`config.mk`:
```
export PLATFORM = asap7
export DESIGN_NAME = if_id_skid_stage
export DESIGN_NICKNAME = d
export VERILOG_FILES = /design/src/rtl/if_id_skid_stage.sv
export SDC_FILE = /design/constraint.sdc
export NUM_CORES = 1
export LEC_CHECK = 0
export BUFFER_PORTS_ARGS = -buffer_cell BUFx2_ASAP7_75t_R
export CORE_ASPECT_RATIO = 0.9
export CORE_MARGIN = 0.5
export CORE_UTILIZATION = 40
export CORNER = BC
export CTS_CLUSTER_DIAMETER = 50
export DETAILED_ROUTE_END_ITERATION = 10
export PLACE_DENSITY = 0.63
export SYNTH_ARGS = -nofsm -noshare
export SYNTH_HDL_FRONTEND = slang
export SYNTH_SLANG_ARGS = --single-unit
```
`constraint.sdc`:
```
# times in ps, capacitances in fF
create_clock -name Clk -period 260 [get_ports Clk]
set_clock_uncertainty 5 [all_clocks]
set_input_delay 26 -clock Clk [delete_from_list [all_inputs] [get_ports Clk]]
set_output_delay 26 -clock Clk [all_outputs]
set_load 1 [all_outputs]
```
`src/rtl/if_id_skid_stage.sv`:
```
// IF/ID two-entry skid buffer: registered ready, strict FIFO order,
// flush to NOP, and a saturating backpressure-cycle counter.
//
// Ports:
//   Clk, Reset        clock and synchronous active-high reset
//   Flush             drops every held pair at the next edge
//   Instruction_IF,   fetched pair offered by IF,
//   PC_Plus_4_IF,     qualified by In_Valid;
//   In_Valid,         In_Ready says a pair can be taken
//   In_Ready          this cycle (registered state only)
//   Instruction_ID,   head pair presented to ID,
//   PC_Plus_4_ID,     qualified by Out_Valid;
//   Out_Valid,        Out_Ready takes the head this cycle
//   Out_Ready
//   Occupancy         number of held pairs (0..2)
//   Stall_Count       saturating count of valid-but-not-ready edges
module if_id_skid_stage #(
  parameter int INSTR_WIDTH = 32,
  parameter int PC_WIDTH = 32,
  parameter logic [INSTR_WIDTH-1:0] NOP_INSTR = '0,
  parameter int CNT_WIDTH = 16
) (
  input  logic                   Clk,
  input  logic                   Reset,
  input  logic                   Flush,
  input  logic [INSTR_WIDTH-1:0] Instruction_IF,
  input  logic [PC_WIDTH-1:0]    PC_Plus_4_IF,
  input  logic                   In_Valid,
  output logic                   In_Ready,
  output logic [INSTR_WIDTH-1:0] Instruction_ID,
  output logic [PC_WIDTH-1:0]    PC_Plus_4_ID,
  output logic                   Out_Valid,
  input  logic                   Out_Ready,
  output logic [1:0]             Occupancy,
  output logic [CNT_WIDTH-1:0]   Stall_Count
);

  typedef enum logic [1:0] {
    EMPTY = 2'd0,
    ONE   = 2'd1,
    TWO   = 2'd2
  } state_t;

  state_t                 state_q;
  state_t                 state_d;
  logic [INSTR_WIDTH-1:0] main_instr_q;
  logic [INSTR_WIDTH-1:0] main_instr_d;
  logic [PC_WIDTH-1:0]    main_pc_q;
  logic [PC_WIDTH-1:0]    main_pc_d;
  logic [INSTR_WIDTH-1:0] skid_instr_q;
  logic [INSTR_WIDTH-1:0] skid_instr_d;
  logic [PC_WIDTH-1:0]    skid_pc_q;
  logic [PC_WIDTH-1:0]    skid_pc_d;
  logic [CNT_WIDTH-1:0]   stall_q;

  logic accept;
  logic consume;
  logic stall;
  logic stall_sat;

  localparam logic [CNT_WIDTH-1:0] CNT_ONE =
    {{(CNT_WIDTH-1){1'b0}}, 1'b1};

  // Handshake flags decode from the state register only,
  // so In_Ready never sees Out_Ready combinationally.
  always_comb begin
    In_Ready  = 1'b1;
    Out_Valid = 1'b0;
    Occupancy = 2'd0;
    unique case (state_q)
      EMPTY: begin
        In_Ready  = 1'b1;
        Out_Valid = 1'b0;
        Occupancy = 2'd0;
      end
      ONE: begin
        In_Ready  = 1'b1;
        Out_Valid = 1'b1;
        Occupancy = 2'd1;
      end
      TWO: begin
        In_Ready  = 1'b0;
        Out_Valid = 1'b1;
        Occupancy = 2'd2;
      end
      default: begin
        In_Ready  = 1'b1;
        Out_Valid = 1'b0;
        Occupancy = 2'd0;
      end
    endcase
  end

  assign accept  = In_Valid & In_Ready;
  assign consume = Out_Valid & Out_Ready;

  assign Instruction_ID = main_instr_q;
  assign PC_Plus_4_ID   = main_pc_q;

  always_comb begin
    state_d      = state_q;
    main_instr_d = main_instr_q;
    main_pc_d    = main_pc_q;
    skid_instr_d = skid_instr_q;
    skid_pc_d    = skid_pc_q;
    if (Flush) begin
      // Handshakes in a flush cycle are dropped.
      state_d      = EMPTY;
      main_instr_d = NOP_INSTR;
      main_pc_d    = '0;
      skid_instr_d = '0;
      skid_pc_d    = '0;
    end else begin
      unique case (state_q)
        EMPTY: begin
          if (accept) begin
            state_d      = ONE;
            main_instr_d = Instruction_IF;
            main_pc_d    = PC_Plus_4_IF;
          end
        end
        ONE: begin
          unique case (1'b1)
            accept & consume: begin
              main_instr_d = Instruction_IF;
              main_pc_d    = PC_Plus_4_IF;
            end
            accept & ~consume: begin
              state_d      = TWO;
              skid_instr_d = Instruction_IF;
              skid_pc_d    = PC_Plus_4_IF;
            end
            ~accept & consume: begin
              state_d      = EMPTY;
              main_instr_d = NOP_INSTR;
              main_pc_d    = '0;
            end
            default: begin
              state_d = ONE;
            end
          endcase
        end
        TWO: begin
          if (consume) begin
            state_d      = ONE;
            main_instr_d = skid_instr_q;
            main_pc_d    = skid_pc_q;
          end
        end
        default: begin
          state_d      = EMPTY;
          main_instr_d = NOP_INSTR;
          main_pc_d    = '0;
        end
      endcase
    end
  end

  // The stall counter ignores Flush; only Reset clears it.
  assign stall     = Out_Valid & ~Out_Ready;
  assign stall_sat = &stall_q;

  always_ff @(posedge Clk) begin
    if (Reset) begin
      state_q      <= EMPTY;
      main_instr_q <= NOP_INSTR;
      main_pc_q    <= '0;
      skid_instr_q <= '0;
      skid_pc_q    <= '0;
      stall_q      <= '0;
    end else begin
      state_q      <= state_d;
      main_instr_q <= main_instr_d;
      main_pc_q    <= main_pc_d;
      skid_instr_q <= skid_instr_d;
      skid_pc_q    <= skid_pc_d;
      if (stall && !stall_sat) begin
        stall_q <= stall_q + CNT_ONE;
      end
    end
  end

  assign Stall_Count = stall_q;

endmodule

```
# Word level (Yosys, flattened, before mapping)
# Index checks and enable logic that the tools add are counted.
[op_classes]
addsub = 1
n_eq_ne = 6
n_mux = 15
bitwise = 9
n_reduce_logical = 9
[ops]
columns = ["cell", "n"]
rows = [
  ["32-bit one-hot mux with 3 select lines", 2],
  ["32-bit 2-to-1 mux", 4],
  ["32-bit one-hot mux with 2 select lines", 2],
  ["16-bit by 1-bit adder with 16-bit output, second input constant", 1],
  ["16-bit AND reduction", 1],
  ["2-bit one-hot mux with 3 select lines", 2],
  ["1-bit bitwise AND", 6],
  ["2-bit inequality test, second input constant", 3],
  ["3-bit AND reduction", 2],
  ["2-bit 2-to-1 mux", 2],
  ["2-bit one-hot mux with 2 select lines", 1],
  ["2-bit OR reduction", 2],
  ["3-bit inequality test, second input constant", 1],
  ["1-bit NOT", 3],
  ["2-bit by 1-bit == test with 1-bit output, second input constant", 1],
  ["2-bit == test, second input constant", 1],
  ["2-bit zero test", 1],
  ["1-bit 2-to-1 mux", 2],
  ["2-bit AND reduction", 1],
  ["1-bit logical AND", 1],
  ["1-bit zero test", 1],
]
[word_totals]
input_bits = 69
word_cells = 46
register_bits = 146

# Logic depth before layout (Yosys ltp)
# Gate-level depths: netlist (run 1).
[depth]
word_depth = 8
mapped_depth = 7
ltp_nobuf = 5

# Worst setup path after synthesis (run 1)
# Ideal clock, no wire load.
[synth_timing]
kind = "flip-flop to flip-flop"
start = "reg state_q[1]"
end = "reg stall_q[10], in the netlist Stall_Count[10]"
required_ps = 239.8
path_stages_with_launch = 6
synth_period_minus_slack_ps = 191.5
slack_ps = 68.5
n_path_buf = 0
arrival_time_ps = 171.3
cell_sequence = "DFFHQNx1 > XNOR2x1 > INVx4 > AND5x2 > AND5x2 > OA211x2"
[synth_via]
elab_chain_len = 5
[synth_lines]
columns = ["item", "line", "source"]
rows = [
  ["from (decl)", "44", "state_t state_q;"],
  ["from (signal assigned)", "172", "state_q <= state_d;"],
  ["2-bit == test or 2-bit by 1-bit == test with 1-bit output (tied branches)", "70", "unique case (state_q)"],
  ["2-bit OR reduction (no source line) *", "--", ""],
  ["1-bit 2-to-1 mux *", "70", ""],
  ["via Out_Valid", "32", "output logic Out_Valid,"],
  ["1-bit bitwise AND *", "160", "assign stall = Out_Valid & ~Out_Ready;"],
  ["1-bit logical AND *", "177", "if (stall && !stall_sat) begin"],
  ["to (signal assigned)", "178", "stall_q <= stall_q + CNT_ONE;"],
  ["to (decl)", "54", "logic [CNT_WIDTH-1:0] stall_q;"],
]
# The timed path passes the listed nets; every way through them passes the cells marked *.
# A chain may end at the register's enable or synchronous reset.

# Final worst setup path (run 1)
[layout_timing]
start = "reg state_q[1]"
end = "out Occupancy[1]"
[layout_via]
elab_chain_len = 2
[layout_lines]
columns = ["item", "line", "source"]
rows = [
  ["2-bit == test or 2-bit by 1-bit == test with 1-bit output (tied branches)", "70", ""],
  ["2-bit one-hot mux with 2 select lines *", "70", ""],
  ["to (decl)", "34", "output logic [1:0] Occupancy,"],
]
# Every way passes the cells marked *; elsewhere a longest branch is shown, timed or not.

==> results of run 1 <==
## path summary, 6_finish.rpt
kind                            slack, ps          endpoint  cells past startpoint
worst max register to register         32  skid_instr_q[22]                      5
worst max-delay path                   21      Occupancy[1]                      4
worst min-delay path                    3     skid_pc_q[26]                      4
worst min register to register         33   Stall_Count[15]                      1
## synth_stat cells, drive strengths merged (5+ instances only)
| cell type | count | area (sq um) |
|---|---|---|
| INV | 152 | 6.72 |
| DFFHQN | 146 | 42.6 |
| OA211 | 132 | 15.4 |
| BUF | 76 | 5.82 |
| NAND2 | 69 | 6.04 |
| AO21 | 65 | 5.69 |
| AO32 | 64 | 7.46 |
| OR3 | 13 | 1.14 |
| OR4 | 12 | 1.22 |
| OAI21 | 10 | 1.17 |
| NOR2 | 7 | 0.612 |
| AND3 | 6 | 0.525 |
| AND2 | 5 | 0.437 |
## power by group
part	leakage (nW)	switching, mW	internal, mW
clock network	4.52	0.366	0.457
logic	45.6	0.120	0.153
registers	24.0	0.00974	0.881
total	74.1	0.495	1.49
## layout make-up
cell class	count	area [sq um]	area share
repair buffers	307	23.1	0.185
clock buffers	21	4.07	0.0327
multi-input cells	410	43.8	0.352
inverters	152	6.72	0.0540
well taps	110	3.21	0.0258
flip-flops and latches	146	42.6	0.342
clock inverters	9	1.08	0.00867
## flip-flops by register name, indices dropped and copies added (netlist names)
| signal | flops |
|---|---|
| Stall_Count | 16 |
| PC_Plus_4_ID | 32 |
| state_q | 2 |
| Instruction_ID | 32 |
| skid_instr_q | 32 |
| skid_pc_q | 32 |
## through the flow
stage	util	power, mW	hold WS, ps
floorplan	-	1.08	31.2
global placement	0.446	1.14	32.9
detailed placement	0.446	1.14	33.1
CTS	0.506	1.99	1.02
global route	0.507	2.04	0.0839
finish	0.507	1.99	3.37
## worst max-delay path, stage by stage, from the launching register on
cell	delay, ps
DFFHQNx1	56
INVx2	16
NAND2x1	18
INVx2	30
BUFx2	24
## cell families after synthesis
kind of cell              after synthesis
AOI/OAI and AO/OA                     283
xor gates and xnor gates                1
buffers and inverters                 228
DFF                                   146
and+or+nand+nor                       126
## metal layers
metal	global-route usage	wire length, microns	share of wire	up-vias
M5	0.0173	42	0.018	0
M6	0	0	0	0
M3	0.191	1070	0.47	516
M2	0.251	943	0.41	4385
M1	-	-	-	3247
M7	0	0	0	-
M4	0.0295	223	0.098	87
==> results.sh, run 1 <==
export IMPL_p_leak_nw=74.1
export IMPL_fin_ws_ps=20.7
export IMPL_synthArstFlopShare=0
export IMPL_dieArea_sq_um=280
export IMPL_grt_pass1_wl_mm=3.61
export IMPL_clockBufferDepth=2
export IMPL_synthCells=784
export IMPL_final_cell_area_sq_um=124
export IMPL_status="finished clean"
export IMPL_cts_sinks=146
export IMPL_yosys_cell_types_count=33
export IMPL_cts_root_buf="BUFx4"
export IMPL_synthFlopType="DFFHQNx1"
export IMPL_drive_above_1_share=0.469
export IMPL_synth_compound_area_frac=0.320
export IMPL_drv_cap=0
export IMPL_grt_overflow=0
export IMPL_synthXorXnorAreaFrac=0.00177
export IMPL_max_freq_ghz=4.18
export IMPL_n_fill_cell=1289
export IMPL_core_area_sq_um=245
export IMPL_tightest_slew_ps=130
export IMPL_dp_slack_ps=46.2
export IMPL_cp_max_fo=20
export IMPL_fp_row_count=55
export IMPL_placed_cells=988
export IMPL_nets=1103
export IMPL_grtUsageTotal=0.100
export IMPL_hold_class="in2reg"
export IMPL_cp_required_ps=229
export IMPL_finalCriticalPeriod_ps=239
export IMPL_irDropWorstVdd_uv=8760
export IMPL_fp_dieH_microns=15.9
export IMPL_dr_pass1_iters=4
export IMPL_via_per_inst=7.13
export IMPL_h_tree_depth=4
export IMPL_fin_setup_tns_ps=0
export IMPL_ctsHoldBuffers=132
export IMPL_layout_common_cells="BUFx2 (289), INVx1 (149), DFFHQNx1 (146), OA211x2 (132), NAND2x1 (69)"
export IMPL_grt_start_max_net_pins=63
export IMPL_hold_viol=0
export IMPL_synth_seq_area_share=0.431
export IMPL_portBuffers=152
export IMPL_synth_seq_cells=146
export IMPL_placed_area_sq_um=109
export IMPL_max_slew_margin_rel=0.594
export IMPL_cts_tree="built"
export IMPL_syn_to_final_growth_pct=26.0
export IMPL_wl_per_cell_microns=1.97
export IMPL_synthAdderAreaFrac=0
export IMPL_io_pins=153
export IMPL_rsz0062_at_grt="false"
export IMPL_start_util=0.403
export IMPL_start_kind="flip-flop"
export IMPL_critical_path_class="reg2out"
export IMPL_drt_wl_total_mm=2.27
export IMPL_antenna_cells=0
export IMPL_cts_reportedPaths_clkPinSlew_ps=14
export IMPL_dpl_hpwl_mm=1.35
export IMPL_gp_congestion=0.526
export IMPL_min_from="PC_Plus_4_IF[26]"
export IMPL_timing_final_crit_share=0.920
export IMPL_drc=0
export IMPL_end_kind="output port"
export IMPL_syn_area_per_cell_sq_um=0.126
export IMPL_finalMaxSlewViolations=0
export IMPL_synth_comb_area_leader="compound AO/OA/AOI/OAI gates"
export IMPL_grt_pass1_vias=7622
export IMPL_setup_viol=0
export IMPL_worst_ep_arrival_time_ps=208
export IMPL_num_vias=8235
export IMPL_synth_area_sq_um=98.8
export IMPL_synth_simple_area_share=0.121
export IMPL_critPathLaunch="state_q[1]"
export IMPL_worstSkewPairLatency_ps=62
export IMPL_r2r_start="state_q[1]"
export IMPL_power_density_nw_per_um2=16000
export IMPL_layout_commonest_cell="BUFx2"
export IMPL_drt_iter0_drc=175
export IMPL_post_cts_resized=0
export IMPL_ant_nets=0
export IMPL_final_cells=1155
export IMPL_synth_nets=853
export IMPL_postCtsSetupRepairBufs=0
export IMPL_ys_warn_count=1
export IMPL_die_w_microns=17.6
export IMPL_cts_made_buffers=17
No activity file was read; power rests on OpenSTA's default activity.
==> run 2: changes to the inputs <==
Settings changed: BUFFER_PORTS_ARGS -buffer_cell BUFx2_ASAP7_75t_R to default, CORE_UTILIZATION 40 to 45, DONT_BUFFER_PORTS from default to 1, SETUP_SLACK_MARGIN from default to 50.0.
==> run 2 against run 1 <==
  * Clock power grew 19%
  * Worst setup slack got worse by 17 ps
  * Final cell count fell by 6.8%
  * Sequential power barely moved
  * Worst hold slack got worse by 0.37 ps
  * Die area decreased by 10%
  * Count of clock-buffer cells in the layout grew 3
  * Total power increased by 6.7%
  * Flip-flop and latch count stayed put
==> results.sh, run 2 (synthesis gave the netlist of run 1 again) <==
export IMPL_status="finished clean"
export IMPL_cts_sinks=146
export IMPL_rsz0062_at_grt="true"
export IMPL_cts_tree="built"
export IMPL_h_tree_depth=4
export IMPL_end_kind="flip-flop"
export IMPL_final_cell_area_sq_um=121
export IMPL_multiInputGateArea_sq_um=44.0
export IMPL_power_share_clock=0.462
export IMPL_drive_above_1_share=0.433
export IMPL_max_freq_ghz=3.90
export IMPL_power_density_nw_per_um2=17500
export IMPL_p_sw_frac=0.241
export IMPL_reg2reg_to="PC_Plus_4_ID[28]"
export IMPL_nets=1030
export IMPL_grt_pass1_wl_mm=3.62
export IMPL_seqPwrFrac=0.420
export IMPL_setup_viol=0
export IMPL_die_w_microns=16.6
export IMPL_placed_cells=829
export IMPL_drc=0
export IMPL_hold_viol=0
export IMPL_via_per_inst=7.50
export IMPL_num_vias=8075
export IMPL_cp_required_ps=314
export IMPL_fin_ws_ps=3.49
export IMPL_critical_path_class="reg2reg"
export IMPL_p_total_mw=2.12
export IMPL_fin_setup_tns_ps=0
export IMPL_power_combinational_fraction=0.117
export IMPL_fp_row_count=51
export IMPL_portBuffers=0
export IMPL_start_kind="flip-flop"
export IMPL_r2r_setup_slack_ps=3
export IMPL_io_pins=153
export IMPL_min_to="skid_pc_q[11]"
export IMPL_grtUsageTotal=0.109
export IMPL_dieArea_sq_um=250
export IMPL_p_leak_nw=73.0
export IMPL_wl_per_cell_microns=2.14
export IMPL_min_from="PC_Plus_4_IF[11]"
export IMPL_finalMaxSlewViolations=0
export IMPL_tightest_slew_ps=224
export IMPL_ant_nets=0
export IMPL_grt_start_max_net_pins=65
export IMPL_syn_to_final_growth_pct=22.6
export IMPL_max_slew_margin_rel=0.301
export IMPL_intPower_mw=1.61
export IMPL_worstSkewPairLatency_ps=63
export IMPL_start_util=0.461
export IMPL_worst_r2r_cell_count=5
export IMPL_cp_max_fo=64
export IMPL_layout_common_cells="BUFx2 (205), INVx1 (149), DFFHQNx1 (144), OA211x2 (132), NAND2x1 (67)"
export IMPL_ff_latch_area_sq_um=42.6
export IMPL_cts_reportedPaths_clkPinSlew_ps=14
export IMPL_drt_iter0_drc=266
export IMPL_finalCriticalPeriod_ps=257
export IMPL_worst_ep_arrival_time_ps=310
export IMPL_cts_made_buffers=17
export IMPL_placed_area_sq_um=98.2
export IMPL_r2r_start="state_q[1]"
export IMPL_timing_final_crit_share=0.987
export IMPL_fp_dieH_microns=15.1
export IMPL_grt_pass1_vias=7528
export IMPL_core_area_sq_um=214
export IMPL_dp_slack_ps=49.5
export IMPL_antenna_cells=0
export IMPL_drt_wl_total_mm=2.30
export IMPL_grt_overflow=0
export IMPL_dpl_hpwl_mm=1.37
export IMPL_hold_class="in2reg"
export IMPL_min_path_cells=4
export IMPL_gp_congestion=0.544
export IMPL_power_switching_uw=510
export IMPL_clockBufferDepth=2
export IMPL_irDropWorstVdd_uv=9500
export IMPL_dr_pass1_iters=4
export IMPL_layout_commonest_cell="BUFx2"
export IMPL_final_cells=1076
export IMPL_n_fill_cell=1058
export IMPL_cts_root_buf="BUFx4"
export IMPL_drv_cap=0
## run 2: cell count changes in the layout (fill, tap and decap cells not counted), sizes merged
cell     delta
BUF        -71
CKINVDC     +2
INV         -3
OR4         +1
## run 2: worst max-delay path: stages (launching register included)
cell and delay, ps:
DFFHQNx2 50, INVx3 12, OR3x1 30, BUFx6f 21
AO21x1 38, OA211x2 26
## run 2: area by class of cell
cell class | instances | share of cell area
tap | 102 | 0.0246
multi-input combinational | 411 | 0.363
clock buffer | 24 | 0.0435
clock inverter | 8 | 0.0122
sequential | 146 | 0.352
timing repair buffer | 233 | 0.149
inverter | 152 | 0.0557
## run 2: layer usage
metal  GRT usage  part of all wire  wire length, microns  vias up
M1             -                 -                     -     3106
M2         0.252              0.38                   868     4219
M3         0.214              0.47                  1090      650
M4        0.0388              0.12                   280      100
M5        0.0256             0.028                    65        0
M6             0                 0                     0        0
M7             0                 0                     0        -
## run 2: timing repair
| action | in CTS | in global routing |
|---|---|---|
| cloned | 0 | 3 |
| endpoints found under the hold margin | 144 | 40 |
| hold buffers | 173 | 31 |
| setup buffers | 1 | 7 |
| endpoints found under the setup margin | 2 | 36 |
| resized for setup | 5 | 6 |
| pin swaps | 0 | 2 |
## run 2: worst max path at each step
stage / from / endpoint / slack, ps
2_1_floorplan: state_q[1] / Stall_Count[10] / 68
3_3_place_gp: state_q[1] / Instruction_ID[4] / 55
4_1_cts: state_q[1] / Occupancy[1] / 51
6_report: state_q[1] / PC_Plus_4_ID[28] / 3
5_1_grt: state_q[1] / PC_Plus_4_ID[30] / 13
3_5_place_dp: state_q[1] / skid_pc_q[9] / 50
## run 2: through the flow
stage	hold WS, ps	utilization
3_5_place_dp	17.1	0.458
3_3_place_gp	16.9	0.458
6_report	3.00	0.566
4_1_cts	-21.7	0.550
5_1_grt	0.251	0.566
2_1_floorplan	31.2	-
## run 2: power groups by stage
stage / Sequential, mW / Clock, mW / Combinational (mW)
2_1_floorplan: 0.916 / 0 / 0.164
3_3_place_gp: 0.918 / 0 / 0.171
3_5_place_dp: 0.918 / 0 / 0.174
4_1_cts: 0.892 / 0.987 / 0.232
5_1_grt: 0.891 / 1.01 / 0.259
6_report: 0.891 / 0.980 / 0.248
==> run 3: changes to the inputs <==
Settings changed: ABC_AREA from default to 1, CTS_CLUSTER_DIAMETER 50 to 5, SKIP_LAST_GASP from default to 1.
==> run 3 against run 2 <==
  * Non-clock buffer count decreased by 13
  * Critical path depth shrank 1
  * Fmax rose by 19%
  * Global-route usage fell by 1.1 points
  * Flip-flop and latch count unchanged
  * Worst setup slack better by 41 ps
  * Sequential power up 0.4%
  * Area after synthesis up 6.8%
  * Cell area increased by 5.0%
  * Wire length is 7.7% lower
  * Largest power group unchanged
==> results.sh, run 3 <==
export IMPL_wl_m4_microns=176
export IMPL_synth_nets=942
export IMPL_ys_top_cells_by_count="INVx1 (220), DFFHQNx1 (146), NAND2x1 (91)"
export IMPL_grt_pass1_vias=7576
export IMPL_yosysTopAreaCellShare=0.403
export IMPL_min_path_cells=5
export IMPL_critPathTopFamily="flip-flops"
export IMPL_fp_dieH_microns=15.5
export IMPL_cp_num_buf_inv=2
export IMPL_syn_to_final_growth_pct=20.5
export IMPL_via_per_inst=6.56
export IMPL_worst_ep_arrival_time_ps=262
export IMPL_drt_wl_total_mm=2.13
export IMPL_max_slew_margin_rel=0.508
export IMPL_drt_iter0_drc=166
export IMPL_synthCells=873
export IMPL_cpPeakStageDelay_ps=46
export IMPL_dr_pass1_iters=4
export IMPL_irDropWorstVdd_uv=7190
export IMPL_p_total_mw=2.15
export IMPL_num_vias=7706
export IMPL_rsz0062_at_grt="true"
export IMPL_portBuffers=0
export IMPL_synth_compound_area_frac=0.324
export IMPL_placed_cells=938
export IMPL_grt_overflow=0
export IMPL_cts_tree="built"
export IMPL_yosys_cell_types_count=23
export IMPL_reg2reg_to="skid_instr_q[12]"
export IMPL_max_freq_ghz=4.63
export IMPL_ant_nets=0
export IMPL_io_pins=153
export IMPL_finalMaxSlewViolations=0
export IMPL_grtUsageTotal=0.0980
export IMPL_tightest_slew_ps=157
export IMPL_finalCriticalPeriod_ps=216
export IMPL_synth_seq_area_share=0.403
export IMPL_fp_row_count=53
export IMPL_h_tree_depth=4
export IMPL_drc=0
export IMPL_crit_path_top_delay_cell="DFFHQNx2"
export IMPL_setup_viol=0
export IMPL_synth_simple_area_share=0.130
export IMPL_gp_congestion=0.522
export IMPL_synthXorXnorAreaFrac=0
export IMPL_synth_area_sq_um=106
export IMPL_clockBufferDepth=2
export IMPL_synthArstFlopShare=0
export IMPL_dpl_hpwl_mm=1.30
export IMPL_die_w_microns=17.1
export IMPL_dieArea_sq_um=266
export IMPL_wl_per_cell_microns=1.81
export IMPL_path_cells="INVx3 > AND4x2 > BUFx10 > OA211x2"
export IMPL_grt_start_max_net_pins=67
export IMPL_drive_above_1_share=0.378
export IMPL_worst_r2r_cell_count=4
export IMPL_layout_common_cells="INVx1 (219), BUFx2 (203), DFFHQNx1 (144), NAND2x1 (90), AOI21x1 (79)"
export IMPL_start_kind="flip-flop"
export IMPL_synthFlopType="DFFHQNx1"
export IMPL_antenna_cells=0
export IMPL_final_cells=1175
export IMPL_min_from="PC_Plus_4_IF[16]"
export IMPL_synthAdderAreaFrac=0
export IMPL_synth_comb_area_leader="compound AO/OA/AOI/OAI gates"
export IMPL_status="finished clean"
export IMPL_grt_pass1_wl_mm=3.46
export IMPL_cp_max_fo=64
export IMPL_start_util=0.458
export IMPL_r2r_setup_slack_ps=44
export IMPL_cts_root_buf="BUFx4"
export IMPL_drv_cap=0
export IMPL_worstSkewPairLatency_ps=63
export IMPL_cts_reportedPaths_clkPinSlew_ps=13
export IMPL_end_kind="flip-flop"
export IMPL_cp_required_ps=306
export IMPL_hold_class="in2reg"
export IMPL_synth_largest_area_cell="DFFHQNx1"
export IMPL_critical_path_class="reg2reg"
export IMPL_ys_warn_count=1
export IMPL_cts_made_buffers=17
export IMPL_m2_length_microns=890
export IMPL_synth_area_top_cells="DFFHQNx1 (40%), INVx1 (9.1%), OA22x2 (8.8%), AOI21x1 (8.7%), NAND2x1 (7.5%)"
export IMPL_hold_viol=0
export IMPL_nets=1125
export IMPL_timing_final_crit_share=0.830
export IMPL_synth_seq_cells=146
export IMPL_layout_commonest_cell="INVx1"
export IMPL_min_to="skid_pc_q[16]"
export IMPL_syn_area_per_cell_sq_um=0.121
export IMPL_core_area_sq_um=230
export IMPL_cts_sinks=146
export IMPL_power_density_nw_per_um2=16900
export IMPL_p_leak_nw=74.7
export IMPL_synth_most_common_cell="INVx1"
export IMPL_fin_setup_tns_ps=0
export IMPL_wl_m3_mm=1.00
export IMPL_r2r_start="state_q[0]"
## run 3: cell types whose count changed in the layout (fill, tap and decap cells not counted), sizes merged, moves of 27 or more
cell   previous run  this run
AOI21             3        79
NOR2              7        46
INV             157       231
OA22              0        64
NAND2            69        96
OA211           132        64
AO32             64         0
## run 3: logic make-up (layout without fill, tap and decap cells)
group,count (synthesis),after routing
buf+inv,281,477
flops,146,146
simple gates,151,151
compound gates,295,295
## run 3: metrics by stage
stage          setup slack, ps  hold WS [ps]  area (sq um)   util
4_1_cts                   50.0         -23.8           126  0.547
5_1_grt                   46.5         0.388           127  0.552
6_report                  44.1          2.93           127  0.552
3_5_place_dp              38.1          17.5           105  0.457
3_3_place_gp              42.7          17.2           105  0.457
2_1_floorplan             66.2          34.1           106      -
## run 3: final cells by class
| cell class | count | area (sq um) |
|---|---|---|
| repair buffers | 220 | 17.2 |
| fillers | 1218 | 103 |
| multi-input cells | 446 | 48.0 |
| clock inverters | 6 | 0.569 |
| flip-flops and latches | 146 | 42.6 |
| inverters | 225 | 9.99 |
| clock buffers | 26 | 5.69 |
| well taps | 106 | 3.09 |
## run 3: how the worst max path moves through the flow
stage          depth (start not counted)  startpoint            endpoint
6_report                               4  state_q[0]    skid_instr_q[12]
5_1_grt                                4  state_q[0]     skid_instr_q[2]
4_1_cts                                3  state_q[1]            In_Ready
3_5_place_dp                           7  state_q[0]  Instruction_ID[20]
3_3_place_gp                           7  state_q[0]  Instruction_ID[20]
2_1_floorplan                          8  state_q[0]    PC_Plus_4_ID[14]
## run 3: where the power goes
part / total (mW) / internal (mW) / leakage [nW] / switching (mW)
logic: 0.261 / 0.127 / 44.7 / 0.134
clock network: 0.996 / 0.632 / 5.92 / 0.364
registers: 0.895 / 0.880 / 24.0 / 0.0148
total: 2.15 / 1.64 / 74.7 / 0.513
## run 3: what timing repair did
action,in CTS,in global routing
endpoints found under the hold margin,146,3
setup endpoints to repair,66,96
pin swaps,0,12
cloned,0,1
resized for setup,12,11
setup buffers,0,2
hold buffers,196,6
## run 3: layer usage
| layer | vias to the layer above | GRT usage | share of wire |
|---|---|---|---|
| M1 | 3147 | - | - |
| M2 | 4076 | 0.230 | 0.42 |
| M3 | 391 | 0.192 | 0.47 |
| M4 | 92 | 0.0329 | 0.083 |
| M5 | 0 | 0.0245 | 0.027 |
| M6 | 0 | 0 | 0 |
| M7 | - | 0 | 0 |
## run 3: worst min-delay path, delay by kind of cell
kind	cells	cell delay, ps
simple gates	1	6
buf+inv	3	28
compound gates	1	23
